This design was run with a modified .lib file in place of the original IHP SG13G2 PDK's. Gate delays, capacitances and power were changed (see the excerpt below), so these are not the results of the original IHP SG13G2. The PDK's .lef, .gds and wire RC files are unchanged.

[src/rtl/hazard_sb.sv]
// Purpose: pipeline hazard control: forwarding, load-use stall, branch flush,
//          and a register scoreboard for variable-latency (long) execute ops.
// Latency: control outputs are combinational; scoreboard bit visible to Decode the cycle after accept.
// Backpressure: a full long unit stalls F/D/E and bubbles M; completion in the same cycle frees a slot.
//
// Ports: clk/reset (async, active-high); Decode regs Rs1D/Rs2D/RdD/RegWriteD;
//        Execute regs Rs1E/Rs2E/RdE, ResultSrcE_zero (load), PCSrcE (taken);
//        RdM/RdW + RegWriteM/RegWriteW for forwarding; LongIssueE/LongRdE and
//        LongDoneW/LongRdW from the long unit. Outputs StallF/D/E, FlushD/E,
//        BubbleM, ForwardAE/BE (00 regfile, 01 W, 10 M), LongBusy.
// Optional: define HAZARD_PERF_EN to add 32-bit counters PerfLwStall,
//           PerfSbStall, PerfStructStall, PerfFlush.

module hazard_sb #(
    parameter int REG_AW     = 5,
    parameter int LONG_DEPTH = 2,
    parameter int CNT_W      = 4
) (
    input  logic              clk,
    input  logic              reset,
    input  logic [REG_AW-1:0] Rs1D,
    input  logic [REG_AW-1:0] Rs2D,
    input  logic [REG_AW-1:0] RdD,
    input  logic              RegWriteD,
    input  logic [REG_AW-1:0] Rs1E,
    input  logic [REG_AW-1:0] Rs2E,
    input  logic [REG_AW-1:0] RdE,
    input  logic              ResultSrcE_zero,
    input  logic              PCSrcE,
    input  logic [REG_AW-1:0] RdM,
    input  logic [REG_AW-1:0] RdW,
    input  logic              RegWriteM,
    input  logic              RegWriteW,
    input  logic              LongIssueE,
    input  logic [REG_AW-1:0] LongRdE,
    input  logic              LongDoneW,
    input  logic [REG_AW-1:0] LongRdW,
    output logic              StallF,
    output logic              StallD,
    output logic              StallE,
    output logic              FlushD,
    output logic              FlushE,
    output logic              BubbleM,
    output logic [1:0]        ForwardAE,
    output logic [1:0]        ForwardBE,
    output logic              LongBusy
`ifdef HAZARD_PERF_EN
    ,
    output logic [31:0]       PerfLwStall,
    output logic [31:0]       PerfSbStall,
    output logic [31:0]       PerfStructStall,
    output logic [31:0]       PerfFlush
`endif
);

    localparam int              NREG    = 1 << REG_AW;
    localparam logic [CNT_W-1:0] DEPTH_C = CNT_W'(LONG_DEPTH);

    logic [NREG-1:0]  sb;
    logic [NREG-1:0]  sb_nxt;
    logic [NREG-1:0]  done_vec;
    logic [NREG-1:0]  set_vec;
    logic [NREG-1:0]  pend_vec;
    logic [CNT_W-1:0] outstanding;
    logic             lw_stall;
    logic             sb_stall;
    logic             struct_stall;
    logic             accept;
    logic             full;

    // M result is younger than W, so it wins when both match.
    function automatic logic [1:0] fwd_sel(input logic [REG_AW-1:0] rs);
        if (rs != '0 && RegWriteM && rs == RdM)
            fwd_sel = 2'b10;
        else if (rs != '0 && RegWriteW && rs == RdW)
            fwd_sel = 2'b01;
        else
            fwd_sel = 2'b00;
    endfunction

    assign ForwardAE = fwd_sel(Rs1E);
    assign ForwardBE = fwd_sel(Rs2E);

    assign lw_stall = ResultSrcE_zero && (RdE != '0) && (Rs1D == RdE || Rs2D == RdE);

    always_comb begin
        done_vec = '0;
        if (LongDoneW)
            done_vec[LongRdW] = 1'b1;
    end

    always_comb begin
        set_vec = '0;
        if (accept && LongRdE != '0)
            set_vec[LongRdE] = 1'b1;
    end

    // A completing op writes the regfile in the first half-cycle, so Decode
    // may read it in the same cycle: mask the completing register.
    assign pend_vec = sb & ~done_vec;
    assign sb_stall = pend_vec[Rs1D] | pend_vec[Rs2D] | (RegWriteD & pend_vec[RdD]);

    assign full         = (outstanding == DEPTH_C);
    assign struct_stall = LongIssueE & full & ~LongDoneW;
    assign accept       = LongIssueE & ~struct_stall;

    // Set after clear: a re-issue to the completing register leaves it pending.
    always_comb begin
        sb_nxt    = (sb & ~done_vec) | set_vec;
        sb_nxt[0] = 1'b0;
    end

    always_ff @(posedge clk or posedge reset) begin
        if (reset)
            sb <= '0;
        else
            sb <= sb_nxt;
    end

    always_ff @(posedge clk or posedge reset) begin
        if (reset)
            outstanding <= '0;
        else if (accept && !LongDoneW) begin
            if (!full)
                outstanding <= outstanding + CNT_W'(1);
        end else if (!accept && LongDoneW && outstanding != '0)
            outstanding <= outstanding - CNT_W'(1);
    end

    assign StallF   = lw_stall | sb_stall | struct_stall;
    assign StallD   = lw_stall | sb_stall | struct_stall;
    assign StallE   = struct_stall;
    assign BubbleM  = struct_stall;
    assign FlushD   = PCSrcE;
    // The op held in Execute by a structural stall must survive a D-side stall.
    assign FlushE   = PCSrcE | ((lw_stall | sb_stall) & ~struct_stall);
    assign LongBusy = full;

`ifdef HAZARD_PERF_EN
    always_ff @(posedge clk or posedge reset) begin
        if (reset) begin
            PerfLwStall     <= '0;
            PerfSbStall     <= '0;
            PerfStructStall <= '0;
            PerfFlush       <= '0;
        end else begin
            if (lw_stall)     PerfLwStall     <= PerfLwStall + 32'd1;
            if (sb_stall)     PerfSbStall     <= PerfSbStall + 32'd1;
            if (struct_stall) PerfStructStall <= PerfStructStall + 32'd1;
            if (PCSrcE)       PerfFlush       <= PerfFlush + 32'd1;
        end
    end
`endif

endmodule

[config.mk]
export PLATFORM = ihp-sg13g2
export DESIGN_NAME = hazard_sb
export DESIGN_NICKNAME = d
export VERILOG_FILES = /design/src/rtl/hazard_sb.sv
export SDC_FILE = /design/constraint.sdc
export NUM_CORES = 1
export LEC_CHECK = 0
export CAP_MARGIN = 20
export CORE_AREA = 22 22 179 182
export DETAILED_ROUTE_END_ITERATION = 10
export DIE_AREA = 0 0 201 204
export DONT_BUFFER_PORTS = 1
export LIB_FILES = /design/modified/sg13g2_stdcell_typ_1p20V_25C.lib
export PLACE_DENSITY = 0.48
export SYNTH_ARGS = -nofsm -noshare
export SYNTH_HDL_FRONTEND = slang
export SYNTH_SLANG_ARGS = --single-unit
[constraint.sdc]
create_clock -name clk -period 3.55 [get_ports clk]
set_input_delay 0.71 -clock clk [delete_from_list [all_inputs] [get_ports clk]]
set_output_delay 0.71 -clock clk [all_outputs]
set_load 0.01 [all_outputs]
[ihp-sg13g2_excerpts/config.mk]
# Some lines of ihp-sg13g2/config.mk
# A value set with ?= is a default, which the design's own settings replace.
export DONT_USE_CELLS += \
sg13g2_lgcp_1 \
sg13g2_sighold \
sg13g2_slgcp_1 \
sg13g2_dfrbp_2
export IO_PLACER_V ?= Metal2
export IO_PLACER_H ?= Metal3
export MIN_ROUTING_LAYER    ?= Metal2
export MAX_ROUTING_LAYER    ?= Metal5
[ihp-sg13g2_excerpts/tech.lef]
# Some lines of ihp-sg13g2/lef/sg13g2_tech.lef
LAYER Metal1
  TYPE ROUTING ;
  DIRECTION HORIZONTAL ;
  PITCH 0.42 ;
  WIDTH 0.16 ;
END Metal1
LAYER Metal2
  TYPE ROUTING ;
  DIRECTION VERTICAL ;
  PITCH 0.48 ;
  WIDTH 0.20 ;
END Metal2
LAYER Metal3
  TYPE ROUTING ;
  DIRECTION HORIZONTAL ;
  PITCH 0.42 ;
  WIDTH 0.20 ;
END Metal3
LAYER Metal4
  TYPE ROUTING ;
  DIRECTION VERTICAL ;
  PITCH 0.48 ;
  WIDTH 0.20 ;
END Metal4
LAYER Metal5
  TYPE ROUTING ;
  DIRECTION HORIZONTAL ;
  PITCH 0.42 ;
  WIDTH 0.20 ;
END Metal5
# Some lines of ihp-sg13g2/lef/sg13g2_stdcell.lef
SITE CoreSite
  CLASS CORE ;
  SIZE 0.48 BY 3.78 ;
END CoreSite
[ihp-sg13g2_excerpts/setRC.tcl]
# Some lines of ihp-sg13g2/setRC.tcl
# kohm/um and pF/um, for estimates until the routed wires are extracted.
set_layer_rc -layer Metal2 -resistance 2.53519E-03 -capacitance 1.69121E-04
set_layer_rc -layer Metal3 -resistance 1.54329E-03 -capacitance 1.82832E-04
set_layer_rc -layer Metal4 -resistance 6.31424E-04 -capacitance 1.66454E-04
set_layer_rc -layer Metal5 -resistance 6.84051E-04 -capacitance 8.57431E-05
set_wire_rc -signal -resistance 2.07259E-03 -capacitance 1.73072E-04
set_wire_rc -clock -resistance 2.48603E-03 -capacitance 1.44812E-04
[ihp-sg13g2_excerpts/modified/cells.lib]
/* Modified .lib (not the original IHP SG13G2 values) */
/* An excerpt, not the whole library; the values are the modified ones that the flow read. Cells:
   for some kinds of gate, the type with the most total area after synthesis (run 1). It also covers
   part of the worst setup path after synthesis (run 1). Delay tables are given for some arcs of
   that path, cut to the rows and columns near its slews and loads. Where several tables fit an
   arc's edges, the slowest sets its delay; tables that set no delay on this path are left out. The
   other tables are samples, cut to their first index points. Everything else is left out. */
/* /design/modified/sg13g2_stdcell_typ_1p20V_25C.lib (modified) */
library (sg13g2_stdcell_typ_1p20V_25C) {
  delay_model : table_lookup;
  capacitive_load_unit (1,pf);
  leakage_power_unit : "1pW";
  time_unit : "1ns";
  voltage_unit : "1V";
  nom_voltage : 1.2;
  power_lut_template (POWER_7x7ds1) {
    variable_1 : input_transition_time;
    variable_2 : total_output_net_capacitance;
  }
  lu_table_template (TIMING_DELAY_7x7ds1) {
    variable_1 : input_net_transition;
    variable_2 : total_output_net_capacitance;
  }
  power_lut_template (passive_POWER_7x1ds1) {
    variable_1 : input_transition_time;
  }
  cell (sg13g2_a21oi_1) {
    area : 9.072;
    cell_leakage_power : 88.1473;
    pin (Y) {
      direction : "output";
      function : "!((A1*A2)+B1)";
      max_capacitance : 0.3;
    }
    pin (A1) {
      direction : "input";
      capacitance : 0.00283308;
    }
    pin (A2) {
      direction : "input";
      capacitance : 0.00286652;
    }
    pin (B1) {
      direction : "input";
      capacitance : 0.00270559;
    }
  }
  cell (sg13g2_a221oi_1) {
    area : 14.5152;
    pin (Y) {
      direction : "output";
      function : "!((A1*A2)+(B1*B2)+C1)";
      max_capacitance : 0.3;
      timing () {
        related_pin : "C1";
        timing_sense : negative_unate;
        timing_type : combinational;
        when : "(!A1 * !A2 * B1 * !B2)";
        cell_fall (TIMING_DELAY_7x7ds1) {
          index_1 ("0.0186, 0.0966");
          index_2 ("0.001, 0.0234");
          values ( \
            "0.0276827, 0.084325", \
            "0.0552708, 0.135566" \
          );
        }
      }
    }
    pin (A1) {
      direction : "input";
      capacitance : 0.00278856;
    }
    pin (A2) {
      direction : "input";
      capacitance : 0.00282232;
    }
    pin (B1) {
      direction : "input";
      capacitance : 0.00274906;
    }
    pin (B2) {
      direction : "input";
      capacitance : 0.00283935;
    }
    pin (C1) {
      direction : "input";
      capacitance : 0.00268455;
    }
  }
  cell (sg13g2_and2_1) {
    area : 9.072;
    cell_leakage_power : 134.858;
    pin (X) {
      direction : "output";
      function : "(A*B)";
      max_capacitance : 0.3;
    }
    pin (A) {
      direction : "input";
      capacitance : 0.00180522;
    }
    pin (B) {
      direction : "input";
      capacitance : 0.00180065;
    }
  }
  cell (sg13g2_and4_2) {
    area : 16.3296;
    pin (X) {
      direction : "output";
      function : "(A*B*C*D)";
      max_capacitance : 0.6;
      timing () {
        related_pin : "D";
        timing_sense : positive_unate;
        timing_type : combinational;
        cell_rise (TIMING_DELAY_7x7ds1) {
          index_1 ("0.0186, 0.0966");
          index_2 ("0.001, 0.0468");
          values ( \
            "0.251985, 0.400411", \
            "0.2949, 0.443886" \
          );
        }
      }
    }
    pin (A) {
      direction : "input";
      capacitance : 0.00168531;
    }
    pin (B) {
      direction : "input";
      capacitance : 0.00176973;
    }
    pin (C) {
      direction : "input";
      capacitance : 0.00176818;
    }
    pin (D) {
      direction : "input";
      capacitance : 0.00177294;
    }
  }
  cell (sg13g2_buf_2) {
    area : 9.072;
    pin (X) {
      direction : "output";
      function : "A";
      max_capacitance : 0.6;
      timing () {
        related_pin : "A";
        timing_sense : positive_unate;
        timing_type : combinational;
        cell_rise (TIMING_DELAY_7x7ds1) {
          index_1 ("0.0186, 0.0966");
          index_2 ("0.001, 0.0468, 0.078");
          values ( \
            "0.0880272, 0.198137, 0.266848", \
            "0.146808, 0.258615, 0.327251" \
          );
        }
      }
    }
    pin (A) {
      direction : "input";
      capacitance : 0.00264545;
    }
  }
  cell (sg13g2_buf_8) {
    area : 23.5872;
    cell_leakage_power : 325.564;
    pin (X) {
      direction : "output";
      function : "A";
      max_capacitance : 2.4;
    }
    pin (A) {
      direction : "input";
      capacitance : 0.00865144;
    }
  }
  cell (sg13g2_dfrbpq_1) {
    area : 48.9888;
    cell_leakage_power : 316.52;
    pin (Q) {
      direction : "output";
      function : "IQ";
      max_capacitance : 0.3;
      timing () {
        related_pin : "CLK";
        timing_sense : non_unate;
        timing_type : rising_edge;
        cell_rise (TIMING_DELAY_7x7ds1) {
          index_1 ("0.0186, 0.0966, 0.174");
          index_2 ("0.001, 0.0234, 0.039");
          values ( \
            "0.221963, 0.31461, 0.376118", \
            "0.275314, 0.368777, 0.43045", \
            "0.311764, 0.405055, 0.466713" \
          );
        }
      }
    }
    pin (CLK) {
      direction : "input";
      capacitance : 0.00271429;
      internal_power () {
        rise_power (passive_POWER_7x1ds1) {
          index_1 ("0.0186, 0.0966, 0.174");
          values ( \
            "0.00961072, 0.00927463, 0.0092976" \
          );
        }
      }
    }
    pin (D) {
      direction : "input";
      capacitance : 0.00139123;
    }
    pin (RESET_B) {
      direction : "input";
      capacitance : 0.00498493;
    }
    ff (IQ,IQN) {
      clear : "RESET_B'";
      clocked_on : "CLK";
      next_state : "D";
    }
  }
  cell (sg13g2_inv_1) {
    area : 5.4432;
    cell_leakage_power : 40.322;
    pin (Y) {
      direction : "output";
      function : "!(A)";
      max_capacitance : 0.3;
      timing () {
        related_pin : "A";
        timing_sense : negative_unate;
        timing_type : combinational;
        cell_rise (TIMING_DELAY_7x7ds1) {
          index_1 ("0.0186, 0.0966, 0.174");
          index_2 ("0.001, 0.0234");
          values ( \
            "0.0222099, 0.0916887", \
            "0.0430201, 0.137569", \
            "0.053416, 0.173912" \
          );
        }
      }
    }
    pin (A) {
      direction : "input";
      capacitance : 0.00272408;
    }
  }
  cell (sg13g2_mux2_1) {
    area : 18.144;
    pin (X) {
      direction : "output";
      function : "(!S*A0)+(S*A1)";
      max_capacitance : 0.3;
      timing () {
        related_pin : "A1";
        timing_sense : positive_unate;
        timing_type : combinational;
        cell_rise (TIMING_DELAY_7x7ds1) {
          index_1 ("0.0186, 0.0966");
          index_2 ("0.001, 0.0234, 0.039");
          values ( \
            "0.111706, 0.222245, 0.28814", \
            "0.161389, 0.274399, 0.340529" \
          );
        }
      }
    }
    pin (A0) {
      direction : "input";
      capacitance : 0.00294738;
    }
    pin (A1) {
      direction : "input";
      capacitance : 0.00305769;
    }
    pin (S) {
      direction : "input";
      capacitance : 0.00535333;
    }
  }
  cell (sg13g2_mux4_1) {
    area : 38.1024;
    cell_leakage_power : 297.584;
    pin (X) {
      direction : "output";
      function : "(A0*(!S0*!S1))+(A1*(S0*!S1))+(A2*(!S0*S1))+(A3*(S0*S1))";
      max_capacitance : 0.3;
    }
    pin (A0) {
      direction : "input";
      capacitance : 0.00294934;
    }
    pin (A1) {
      direction : "input";
      capacitance : 0.00292532;
    }
    pin (A2) {
      direction : "input";
      capacitance : 0.00294791;
    }
    pin (A3) {
      direction : "input";
      capacitance : 0.00301338;
    }
    pin (S0) {
      direction : "input";
      capacitance : 0.00874371;
    }
    pin (S1) {
      direction : "input";
      capacitance : 0.00531913;
    }
  }
  cell (sg13g2_nand2_1) {
    area : 7.2576;
    pin (Y) {
      direction : "output";
      function : "!(A*B)";
      max_capacitance : 0.3;
      timing () {
        related_pin : "B";
        timing_sense : negative_unate;
        timing_type : combinational;
        cell_fall (TIMING_DELAY_7x7ds1) {
          index_1 ("0.174, 0.3294, 0.6408");
          index_2 ("0.001, 0.0234");
          values ( \
            "0.0991214, 0.263121", \
            "0.123726, 0.331765", \
            "0.156412, 0.438575" \
          );
        }
      }
    }
    pin (A) {
      direction : "input";
      capacitance : 0.00204901;
    }
    pin (B) {
      direction : "input";
      capacitance : 0.00211447;
    }
  }
  cell (sg13g2_nand3_1) {
    area : 9.072;
    cell_leakage_power : 47.9516;
    pin (Y) {
      direction : "output";
      function : "!(A*B*C)";
      max_capacitance : 0.3;
      internal_power () {
        related_pin : "C";
        rise_power (POWER_7x7ds1) {
          index_1 ("0.0186, 0.0966");
          index_2 ("0.001, 0.0234");
          values ( \
            "0.00162986, 0.00163812", \
            "0.00148273, 0.00156418" \
          );
        }
      }
    }
    pin (A) {
      direction : "input";
      capacitance : 0.00204464;
    }
    pin (B) {
      direction : "input";
      capacitance : 0.00213674;
    }
    pin (C) {
      direction : "input";
      capacitance : 0.00211521;
    }
  }
  cell (sg13g2_nor2b_1) {
    area : 9.072;
    cell_leakage_power : 119.837;
    pin (Y) {
      direction : "output";
      function : "!(A+!B_N)";
      max_capacitance : 0.3;
    }
    pin (A) {
      direction : "input";
      capacitance : 0.00254343;
    }
    pin (B_N) {
      direction : "input";
      capacitance : 0.00197136;
    }
  }
  cell (sg13g2_nor4_2) {
    area : 21.7728;
    pin (Y) {
      direction : "output";
      function : "!(A+B+C+D)";
      max_capacitance : 0.6;
      timing () {
        related_pin : "A";
        timing_sense : negative_unate;
        timing_type : combinational;
        cell_rise (TIMING_DELAY_7x7ds1) {
          index_1 ("0.0186, 0.0966");
          index_2 ("0.001, 0.0468");
          values ( \
            "0.159022, 0.552143", \
            "0.195424, 0.589332" \
          );
        }
      }
    }
    pin (A) {
      direction : "input";
      capacitance : 0.00501023;
    }
    pin (B) {
      direction : "input";
      capacitance : 0.00497393;
    }
    pin (C) {
      direction : "input";
      capacitance : 0.00493469;
    }
    pin (D) {
      direction : "input";
      capacitance : 0.00481455;
    }
  }
  cell (sg13g2_o21ai_1) {
    area : 9.072;
    cell_leakage_power : 100.046;
    pin (Y) {
      direction : "output";
      function : "!((A1+A2)*B1)";
      max_capacitance : 0.3;
      timing () {
        related_pin : "A1";
        timing_sense : negative_unate;
        timing_type : combinational;
        cell_rise (TIMING_DELAY_7x7ds1) {
          index_1 ("0.0186, 0.0966, 0.174");
          index_2 ("0.001, 0.0234");
          values ( \
            "0.0768677, 0.257171", \
            "0.109651, 0.294437", \
            "0.130967, 0.32633" \
          );
        }
      }
      internal_power () {
        related_pin : "B1";
        rise_power (POWER_7x7ds1) {
          index_1 ("0.0186, 0.0966");
          index_2 ("0.001, 0.0234, 0.039");
          values ( \
            "0.00139817, 0.00182217, 0.00181587", \
            "0.00127155, 0.00162731, 0.00165948" \
          );
        }
      }
    }
    pin (A1) {
      direction : "input";
      capacitance : 0.00350641;
    }
    pin (A2) {
      direction : "input";
      capacitance : 0.00347422;
    }
    pin (B1) {
      direction : "input";
      capacitance : 0.00333802;
    }
  }
  cell (sg13g2_or2_1) {
    area : 9.072;
    cell_leakage_power : 88.4691;
    pin (X) {
      direction : "output";
      function : "(A+B)";
      max_capacitance : 0.3;
      timing () {
        related_pin : "A";
        timing_sense : positive_unate;
        timing_type : combinational;
        cell_rise (TIMING_DELAY_7x7ds1) {
          index_1 ("0.0186, 0.0966");
          index_2 ("0.001, 0.0234, 0.039");
          values ( \
            "0.059185, 0.128458, 0.174063", \
            "0.0982069, 0.168029, 0.21369" \
          );
        }
      }
    }
    pin (A) {
      direction : "input";
      capacitance : 0.0017775;
    }
    pin (B) {
      direction : "input";
      capacitance : 0.00165393;
    }
  }
  cell (sg13g2_xnor2_1) {
    area : 14.5152;
    cell_leakage_power : 175.29;
    pin (Y) {
      direction : "output";
      function : "!(A^B)";
      max_capacitance : 0.3;
      timing () {
        related_pin : "A";
        timing_sense : non_unate;
        timing_type : combinational;
        cell_rise (TIMING_DELAY_7x7ds1) {
          index_1 ("0.0186, 0.0966");
          index_2 ("0.001, 0.0234, 0.039");
          values ( \
            "0.0630995, 0.216241, 0.320563", \
            "0.0950478, 0.253556, 0.3583" \
          );
        }
      }
    }
    pin (A) {
      direction : "input";
      capacitance : 0.00545314;
    }
    pin (B) {
      direction : "input";
      capacitance : 0.00493566;
    }
  }
}
The following results are with the modified .lib, not the original.
**Cells and area after synthesis (run 1), for the excerpt's cell types**

Cells by type:

| cell | count | total area (µm²) |
|---|---|---|
| dfrbpq_1 | 35 | 1714.6 |
| nand3_1 | 69 | 626.0 |
| o21ai_1 | 46 | 417.3 |
| xnor2_1 | 26 | 377.4 |
| nand2_1 | 49 | 355.6 |
| buf_8 | 13 | 306.6 |
| nor2b_1 | 25 | 226.8 |
| a21oi_1 | 21 | 190.5 |
| a221oi_1 | 12 | 174.2 |
| mux4_1 | 3 | 114.3 |
| and2_1 | 12 | 108.9 |
| mux2_1 | 6 | 108.9 |
| inv_1 | 19 | 103.4 |
| buf_2 | 5 | 45.4 |
| or2_1 | 5 | 45.4 |
| nor4_2 | 1 | 21.8 |
| and4_2 | 1 | 16.3 |
| types not in the excerpt (20) | 139 | 1561.9 |
| total | 487 | 6515.2 |

**Cell delays on the worst setup path before layout (run 1)**

No wires, ideal clock.

- Kind: input-to-output
- Input arrival: 0.7100 ns

Arc by arc:

| cell | pins | edge in and out | slew at the input (ns) | fanout | load capacitance (pF) | arc delay (ns) |
|---|---|---|---|---|---|---|
| buf_8 | A to X | rise to rise | 0.0000 | 10 | 0.0306 | 0.0917 |
| and4_2 | D to X | rise to rise | 0.0437 | 1 | 0.0027 | 0.2713 |
| buf_2 | A to X | rise to rise | 0.0618 | 7 | 0.0198 | 0.1661 |
| a21o_1 | A1 to X | rise to rise | 0.0829 | 3 | 0.0093 | 0.1502 |
| mux2_1 | A1 to X | rise to rise | 0.0588 | 1 | 0.0022 | 0.1434 |
| nand4_1 | D to Y | rise to fall | 0.0462 | 1 | 0.0021 | 0.1349 |
| nand4_1 | B to Y | fall to rise | 0.1177 | 1 | 0.0028 | 0.0949 |
| a221oi_1 | C1 to Y | rise to fall | 0.0730 | 1 | 0.0051 | 0.0602 |
| nor4_2 | A to Y | fall to rise | 0.0919 | 2 | 0.0059 | 0.2351 |
| nand2_1 | B to Y | rise to fall | 0.1759 | 2 | 0.0123 | 0.1821 |
| buf_1 | A to X | fall to fall | 0.1299 | 1 | 0.0100 | 0.1838 |

- Data arrival time: 2.4236 ns
- Required time: 2.8400 ns
- Setup slack: 0.4164 ns

The following results are with the modified .lib, not the original.
==> results.json, run 1 <==
{
  "status": "finished clean",
  "ys_types": 37,
  "layout_commonest_cell": "nand3_1",
  "rrSetupSlack_ns": 1.44,
  "cts_tree": "built",
  "synthXorXnorAreaFrac": 0.0824,
  "cap_violations": 0,
  "detail_route.wl_per_cell_um": 39.4,
  "hold_viol_final": 0,
  "overflow": 0,
  "post-route-period-util": 0.960,
  "fp.dieArea_mm2": 0.0410,
  "drive_above_1_share": 0.0763,
  "maxSlewViolCount": 0,
  "final_core_util": 0.257,
  "fin_skew_ns": 0.00683,
  "ir_drop_v": 0.00120,
  "ys_top_cells_by_area": "dfrbpq_1, nand3_1, o21ai_1",
  "drc": 0,
  "finalHoldWorstSlack_ns": 0.433,
  "setup-violations-final": 0,
  "required_ns": 2.84,
  "slowest_stage": "nor4_2",
  "grtUsageTotal": 0.0613,
  "ys_seq_elements": 35,
  "num_vias": 3724,
  "powerDensity_mw_per_mm2": 180,
  "diodes": 0,
  "worstSetupPathType": "in2out",
  "design_area_mm2": 0.00638,
  "fin_crit_ns": 3.41,
  "postSynthCellCount": 487,
  "antenna_found_initial": 0,
  "cp_max_fo": 8,
  "endpoint": "StallD",
  "slowest_delay_ns": 0.34,
  "yosysTopAreaCellShare": 0.263,
  "h-tree-depth": 3,
  "area_growth_pct": -2.12,
  "syn_area_per_cell_um2": 13.4,
  "grt_pass1_wl_um": 27400,
  "hold_path.class": "reg2reg",
  "synth_comb_area_leader": "simple AND/OR/NAND/NOR gates",
  "reg2regPathDepth": 7,
  "cts.path.max_buffers": 2,
  "routed_wl_um": 19100,
  "die_h_um": 204,
  "p_leak_nw": 651,
  "cts.sinks": 35,
  "portBuffers": 0,
  "synth_compound_area_frac": 0.139,
  "num-nets-final": 541,
  "place_area_mm2": 0.00603,
  "cts_buffers": 9,
  "initial_core_util": 0.262,
  "clk_latency_ns": 0.30,
  "tightest_slew_ns": 0.546,
  "seqCellArea_mm2": 0.00171,
  "netlist_area_mm2": 0.00652,
  "cp.depth": 10,
  "crit_chain": "nor2b_2 -> buf_8 -> nand3_1 -> nand2_1 -> mux4_1 -> and2_1 -> nor3_1 -> nor4_2 -> nand2_1 -> buf_4",
  "fmax_mhz": 293,
  "synth_top_flop_cell": "dfrbpq_1",
  "crit_start": "LongDoneW",
  "hpwl_um": 15300,
  "fill_cells": 1778,
  "synth-simple-area-share": 0.358,
  "cts-hold-fix-buffers": 0,
  "rows": 42,
  "muxShareOfSynthArea": 0.0343,
  "syn-num-nets": 546,
  "grt_max_degree": 20,
  "cts-root-buf": "buf_8",
  "synth-seq-area-share": 0.263,
  "grt_pass1_vias": 3566,
  "cp-end-kind": "output pin",
  "drt_iter0_drc": 254,
  "num_tap_cells": 0,
  "drt_pass1_iterations": 4,
  "crit_path_start_kind": "primary input",
  "design.core.area_mm2": 0.0248,
  "yosysTopAreaCell": "dfrbpq_1",
  "relSlewSlack": 0.782,
  "drv_fanout": 0,
  "drt.antenna.violating_nets": 0,
  "cpMostUsedCell": "nand2_1",
  "yosys_warnings": 1,
  "r2r-end": "sb[25]$_DFF_PP0_",
  "multiInputGateArea_mm2": 0.00400,
  "gp_congestion": 0.532,
  "regToRegStartpoint": "outstanding[1]$_DFFE_PP0P_",
  "clkTransAtPathRegs_ns": 0.05,
  "worstPathArrival_ns": 2.70,
  "vias_per_cell": 7.68,
  "dieWidth_um": 201,
  "critPathTopFamily": "simple AND/OR/NAND/NOR gates",
  "final_cell_mix": "nand3_1, nand2_1, o21ai_1",
  "io-pin-count": 70,
  "worst-path-buf-inv": 2
}
==> where the power goes <==
part | switching (mW) | internal (mW) | total, mW
registers | 0.0509 | 0.579 | 0.630
clock network | 0.119 | 0.136 | 0.255
logic | 0.162 | 0.100 | 0.262
total | 0.332 | 0.815 | 1.15
==> repair_timing <==
action                                  in CTS  in global routing
setup buffers                                0                  6
pin swaps                                    1                  9
endpoints found under the setup margin       2                  3
cloned                                       0                  0
hold endpoints to repair                     0                  0
resized for setup                            1                 10
==> registers in the layout (all words and copies together), names as in the netlist <==
| name | count |
|---|---|
| outstanding | 4 |
| sb | 31 |
==> cell usage after synthesis, types with 6 or more instances <==
cell type,number
nand3_1,69
nand2_1,49
o21ai_1,46
dfrbpq_1,35
nand4_1,33
xnor2_1,26
nor2b_1,25
a21oi_1,21
buf_1,21
inv_1,19
buf_8,13
nor2_1,13
a221oi_1,12
and2_1,12
nor3_1,11
xor2_1,11
a22oi_1,9
mux2_1,6
nor4_1,6
==> cell families (layout without fill, tap and decap cells) <==
group           after synthesis  after routing
compound gates               90             90
xor+xnor                     37             37
buf+inv                      65             63
flops                        35             35
mux                           9              9
simple gates                251            251
==> worst min-delay path by stage <==
stage	depth (start not counted)	to	start
2_1_floorplan	2	sb[18]$_DFF_PP0_	sb[18]$_DFF_PP0_
3_3_place_gp	2	sb[9]$_DFF_PP0_	sb[9]$_DFF_PP0_
3_5_place_dp	2	sb[18]$_DFF_PP0_	sb[18]$_DFF_PP0_
4_1_cts	2	sb[18]$_DFF_PP0_	sb[18]$_DFF_PP0_
5_1_grt	2	sb[6]$_DFF_PP0_	sb[6]$_DFF_PP0_
6_report	2	sb[18]$_DFF_PP0_	sb[18]$_DFF_PP0_
==> metal layers <==
metal   vias to the layer above  GRT usage  wire length, µm
Metal4                        9    0.00377             1370
Metal5                        -          0               59
Metal2                     1760      0.145             8960
Metal1                     1747          -                -
Metal3                      208      0.101             8720
==> through the flow <==
stage               power [mW]  cells  setup TNS (ns)  worst slack, ns
finish                    1.15    485               0            0.142
global route              1.21    485        -0.00767         -0.00384
CTS                       1.15    479               0           0.0647
detailed placement       0.889    465         -0.0317          -0.0159
global placement         0.890    465               0           0.0449
floorplan                0.830    487               0            0.416
==> worst register-to-register path, stage delays in order (launching register included) <==
cell and delay, ns:
dfrbpq_1 0.33, inv_1 0.12, nor3_2 0.11, nand2_2 0.08, inv_1 0.12, nor3_1 0.35
nand3_1 0.53, o21ai_1 0.23
==> area by class of cell <==
class,instances,share of cell area
clock buffer,9,0.0333
clock inverter,5,0.00427
inverter,19,0.0162
multi-input combinational,387,0.628
sequential,35,0.269
timing repair buffer,30,0.0498
No activity file was read; power rests on OpenSTA's default activity.
==> run 2: changes to the inputs <==
Settings changed: CELL_PAD_IN_SITES_DETAIL_PLACEMENT from default to 1, CELL_PAD_IN_SITES_GLOBAL_PLACEMENT from default to 1, PLACE_DENSITY 0.48 to 0.57, SETUP_SLACK_MARGIN from default to 0.3.
The following results are with the modified .lib, not the original.
==> results.json, run 2 (synthesis results as in run 1) <==
{
  "io-pin-count": 70,
  "detail_route.wl_per_cell_um": 41.7,
  "worstPathArrival_ns": 2.74,
  "critPathTopFamily": "simple AND/OR/NAND/NOR gates",
  "crit_chain": "nor2b_2 -> buf_1 -> nand3_1 -> nand2_2 -> mux4_1 -> a221oi_1 -> nor4_2 -> buf_1 -> o21ai_1",
  "worst-path-buf-inv": 2,
  "p_total_mw": 1.16,
  "slowest_delay_ns": 0.32,
  "tightest_slew_ns": 0.593,
  "maxSlewViolCount": 0,
  "reg_top3": "sb: 31 flops, outstanding: 4 flops",
  "cpMostUsedCell": "buf_1",
  "vias_per_cell": 7.57,
  "initial_core_util": 0.262,
  "drt_iter0_drc": 175,
  "cts.sinks": 35,
  "post-route-period-util": 0.971,
  "multiInputGateArea_mm2": 0.00402,
  "cts.path.max_buffers": 2,
  "fill_cells": 1885,
  "gp_congestion": 0.545,
  "setup-violations-final": 0,
  "die_h_um": 204,
  "grt_busiest_layer": "Metal2",
  "cp.depth": 9,
  "design.core.area_mm2": 0.0248,
  "fin_crit_ns": 3.45,
  "drt_pass1_iterations": 4,
  "metal3_length_um": 10000,
  "drive_above_1_share": 0.0735,
  "status": "finished clean",
  "tns_ns": 0,
  "cts_buffers": 9,
  "drt-metal2-wl_um": 9400,
  "relSlewSlack": 0.764,
  "clkTransAtPathRegs_ns": 0.05,
  "cp_max_fo": 8,
  "ir_drop_v": 0.00175,
  "hpwl_um": 16100,
  "slowest_stage": "nor2b_2",
  "largest_reg_flops": 31,
  "reg2regPathDepth": 7,
  "powerDensity_mw_per_mm2": 181,
  "use_metal2": 0.149,
  "final_core_util": 0.258,
  "fp.dieArea_mm2": 0.0410,
  "hold_viol_final": 0,
  "grtUsagemetal4": 0.00409,
  "drc": 0,
  "rows": 42,
  "cts-root-buf": "buf_8",
  "cts_tree": "built",
  "worstSetupPathType": "in2out",
  "num_vias": 3710,
  "seqCellArea_mm2": 0.00171,
  "hold_path.class": "reg2reg",
  "dieWidth_um": 201,
  "rsz0062_at_grt": "yes",
  "cap_violations": 0,
  "grt_pass1_wl_um": 29800,
  "finalHoldWorstSlack_ns": 0.449,
  "dr_wl_metal4_um": 951,
  "routed_wl_um": 20400,
  "grt_pass1_vias": 3819,
  "layout_commonest_cell": "nand3_1",
  "overflow": 0,
  "clk_latency_ns": 0.30,
  "instances_no_fill": 490,
  "diodes": 0,
  "dp.cells": 464,
  "fmax_mhz": 290,
  "required_ns": 2.84,
  "p_leak_nw": 631,
  "h-tree-depth": 3,
  "area_growth_pct": -1.70,
  "grtUsageTotal": 0.0661,
  "cp-end-kind": "output pin",
  "drt.antenna.violating_nets": 0,
  "largest_register": "sb",
  "fin_skew_ns": 0.00788,
  "grt_max_degree": 20,
  "cts-hold-fix-buffers": 0,
  "final_cell_mix": "nand3_1, o21ai_1, nand2_1",
  "drv_fanout": 0,
  "antenna_found_initial": 0,
  "crit_path_start_kind": "primary input",
  "grtUsagemetal3": 0.115,
  "num_tap_cells": 0,
  "num-nets-final": 546,
  "portBuffers": 0,
  "hold_depth": 2
}
## run 2: metrics by stage
step	instance area, µm²	setup WS (ns)
after global placement	6010	0.0106
after floorplan	6520	0.416
final	6400	0.102
after CTS	6350	0.143
after detailed placement	6010	0.00534
after global routing	6400	0.0157
## run 2: final cells by class
type	instances	share of cell area
inverters	19	0.0161
multi-input cells	387	0.627
repair buffers	35	0.0516
clock inverters	5	0.00425
clock buffers	9	0.0331
flip-flops and latches	35	0.268
## run 2: layer usage
| layer | vias to the layer above | part of all wire |
|---|---|---|
| Metal1 | 1754 | - |
| Metal2 | 1829 | 0.46 |
| Metal3 | 125 | 0.49 |
| Metal4 | 2 | 0.047 |
| Metal5 | - | 0.0013 |
## run 2: what timing repair did
action	in CTS	in global routing
setup buffers	7	5
setup endpoints to repair	3	3
pin swaps	5	11
gates resized for setup	8	3
## run 2: worst paths after layout
kind	from	endpoint	slack, ns
worst max-delay path	LongRdW[1]	FlushE	0.10
worst min-delay path	sb[18]$_DFF_PP0_	sb[18]$_DFF_PP0_	0.45
worst max register to register	outstanding[1]$_DFFE_PP0P_	sb[25]$_DFF_PP0_	1.52
worst min register to register	sb[18]$_DFF_PP0_	sb[18]$_DFF_PP0_	0.45
max in group asynchronous	reset	sb[3]$_DFF_PP0_	1.77
min in group asynchronous	reset	sb[14]$_DFF_PP0_	0.81
## run 2: worst reg2reg max path: stages, from the launching register on
cell,delay [ns]
dfrbpq_1,0.33
inv_1,0.12
nor3_2,0.12
nand2_2,0.08
inv_1,0.12
nor3_1,0.31
nand3_1,0.52
o21ai_1,0.21
## run 2: report_power, final
| group | total (mW) | switching (mW) | internal [mW] |
|---|---|---|---|
| Sequential | 0.633 | 0.0542 | 0.579 |
| Combinational | 0.266 | 0.165 | 0.100 |
| Clock | 0.258 | 0.122 | 0.136 |
| Total | 1.16 | 0.341 | 0.815 |
==> run 3: changes to the inputs <==
Settings changed: MAX_ROUTING_LAYER from default to Metal4.
The following results are with the modified .lib, not the original.
==> results.json, run 3 (synthesis results as in run 1) <==
{
  "status": "finished clean",
  "die_h_um": 204,
  "gp_congestion": 0.680,
  "area_growth_pct": -1.70,
  "grt_max_degree": 20,
  "tns_ns": 0,
  "worstPathArrival_ns": 2.71,
  "setup-violations-final": 0,
  "clkTransAtPathRegs_ns": 0.04,
  "hold_path.class": "reg2reg",
  "rows": 42,
  "drt.antenna.violating_nets": 0,
  "hpwl_um": 16100,
  "ir_drop_v": 0.00179,
  "critPathTopFamily": "simple AND/OR/NAND/NOR gates",
  "regToRegStartpoint": "outstanding[1]$_DFFE_PP0P_",
  "crit_start": "LongRdW[4]",
  "routed_wl_um": 20300,
  "drv_fanout": 0,
  "tightest_slew_ns": 0.592,
  "slowest_stage": "nand3_1",
  "worstSetupPathType": "in2out",
  "drc": 0,
  "slowest_delay_ns": 0.32,
  "cts_tree": "built",
  "grt_pass1_vias": 3847,
  "fmax_mhz": 292,
  "fin_crit_ns": 3.42,
  "rrSetupSlack_ns": 1.54,
  "design.core.area_mm2": 0.0248,
  "cts.path.max_buffers": 2,
  "p_leak_nw": 631,
  "multiInputGateArea_mm2": 0.00402,
  "cp.depth": 10,
  "fp.dieArea_mm2": 0.0410,
  "fill_cells": 1885,
  "grtUsageTotal": 0.0915,
  "design_area_mm2": 0.00640,
  "fin_ws_ns": 0.126,
  "reg_top3": "sb: 31 flops, outstanding: 4 flops",
  "dieWidth_um": 201,
  "num_vias": 3723,
  "layout_commonest_cell": "nand3_1",
  "cts-root-buf": "buf_8",
  "vias_per_cell": 7.60,
  "initial_core_util": 0.262,
  "num-nets-final": 546,
  "seqCellArea_mm2": 0.00171,
  "cts.sinks": 35,
  "diodes": 0,
  "cts_buffers": 9,
  "overflow": 0,
  "crit_path_start_kind": "primary input",
  "antenna_found_initial": 0,
  "cp-end-kind": "output pin",
  "required_ns": 2.84,
  "post-route-period-util": 0.965,
  "portBuffers": 0,
  "drive_above_1_share": 0.0735,
  "clk_latency_ns": 0.30,
  "h-tree-depth": 3,
  "post-place-ws_ns": 0.00534,
  "reg2regPathDepth": 7,
  "r2r-end": "sb[25]$_DFF_PP0_",
  "powerDensity_mw_per_mm2": 181,
  "relSlewSlack": 0.764,
  "detail_route.wl_per_cell_um": 41.4,
  "endpoint": "FlushE",
  "final_cell_mix": "nand3_1, o21ai_1, nand2_1",
  "crit_chain": "nor2b_2 -> nand3_1 -> buf_1 -> a21oi_1 -> a22oi_1 -> a21oi_1 -> nand4_1 -> nor4_2 -> buf_1 -> o21ai_1",
  "cp_max_fo": 9,
  "grt_pass1_wl_um": 29900,
  "fin_skew_ns": 0.00668,
  "num_tap_cells": 0,
  "drt_iter0_drc": 198,
  "place_area_mm2": 0.00601,
  "maxSlewViolCount": 0,
  "final_core_util": 0.258,
  "drt_pass1_iterations": 4,
  "largest_reg_flops": 31,
  "hold_viol_final": 0,
  "largest_register": "sb",
  "cap_violations": 0,
  "io-pin-count": 70,
  "worst-path-buf-inv": 2,
  "rsz0062_at_grt": "yes"
}
==> run 3: cell counts in the layout (fill, tap and decap cells not counted) <==
No cell type changed its count.
==> run 3: area by class of cell <==
cell class	instances	share of cell area
multi-input combinational	387	0.627
sequential	35	0.268
timing repair buffer	35	0.0516
clock buffer	9	0.0331
inverter	19	0.0161
clock inverter	5	0.00425
==> run 3: timing repair <==
action,in CTS,in global routing
gates resized for setup,8,3
endpoints found under the setup margin,3,3
hold buffers,0,0
pin swaps,5,11
setup buffers,7,5
==> run 3: layer usage <==
| metal | vias to the layer above | routed length, µm | track usage |
|---|---|---|---|
| Metal1 | 1753 | - | - |
| Metal2 | 1836 | 9010 | 0.150 |
| Metal3 | 134 | 9990 | 0.114 |
| Metal4 | 0 | 1290 | 0.00409 |
| Metal5 | - | 0 | - |
==> run 3: how the worst min path moves through the flow <==
stage	from	endpoint	slack (ns)	cells past startpoint
after floorplan	sb[18]$_DFF_PP0_	sb[18]$_DFF_PP0_	0.38	2
after global placement	sb[18]$_DFF_PP0_	sb[18]$_DFF_PP0_	0.41	2
after detailed placement	sb[18]$_DFF_PP0_	sb[18]$_DFF_PP0_	0.41	2
after CTS	sb[18]$_DFF_PP0_	sb[18]$_DFF_PP0_	0.43	2
after global routing	sb[18]$_DFF_PP0_	sb[18]$_DFF_PP0_	0.46	2
final	sb[11]$_DFF_PP0_	sb[11]$_DFF_PP0_	0.44	2
==> run 3: tightest hold or removal path: stages, from the launching register on <==
cell and delay, ns:
dfrbpq_1 0.27, nand2_1 0.07, o21ai_1 0.05
==> run 3: stage by stage <==
step	hold slack (ns)	instances	total power [mW]
6_report	0.445	490	1.16
5_1_grt	0.464	490	1.22
4_1_cts	0.434	485	1.16
3_5_place_dp	0.414	464	0.893
3_3_place_gp	0.412	464	0.889
2_1_floorplan	0.382	487	0.830
==> run 3: power by group <==
part / total, mW / internal [mW] / switching [mW]
Combinational: 0.264 / 0.100 / 0.163
Clock: 0.261 / 0.136 / 0.124
Sequential: 0.632 / 0.579 / 0.0536
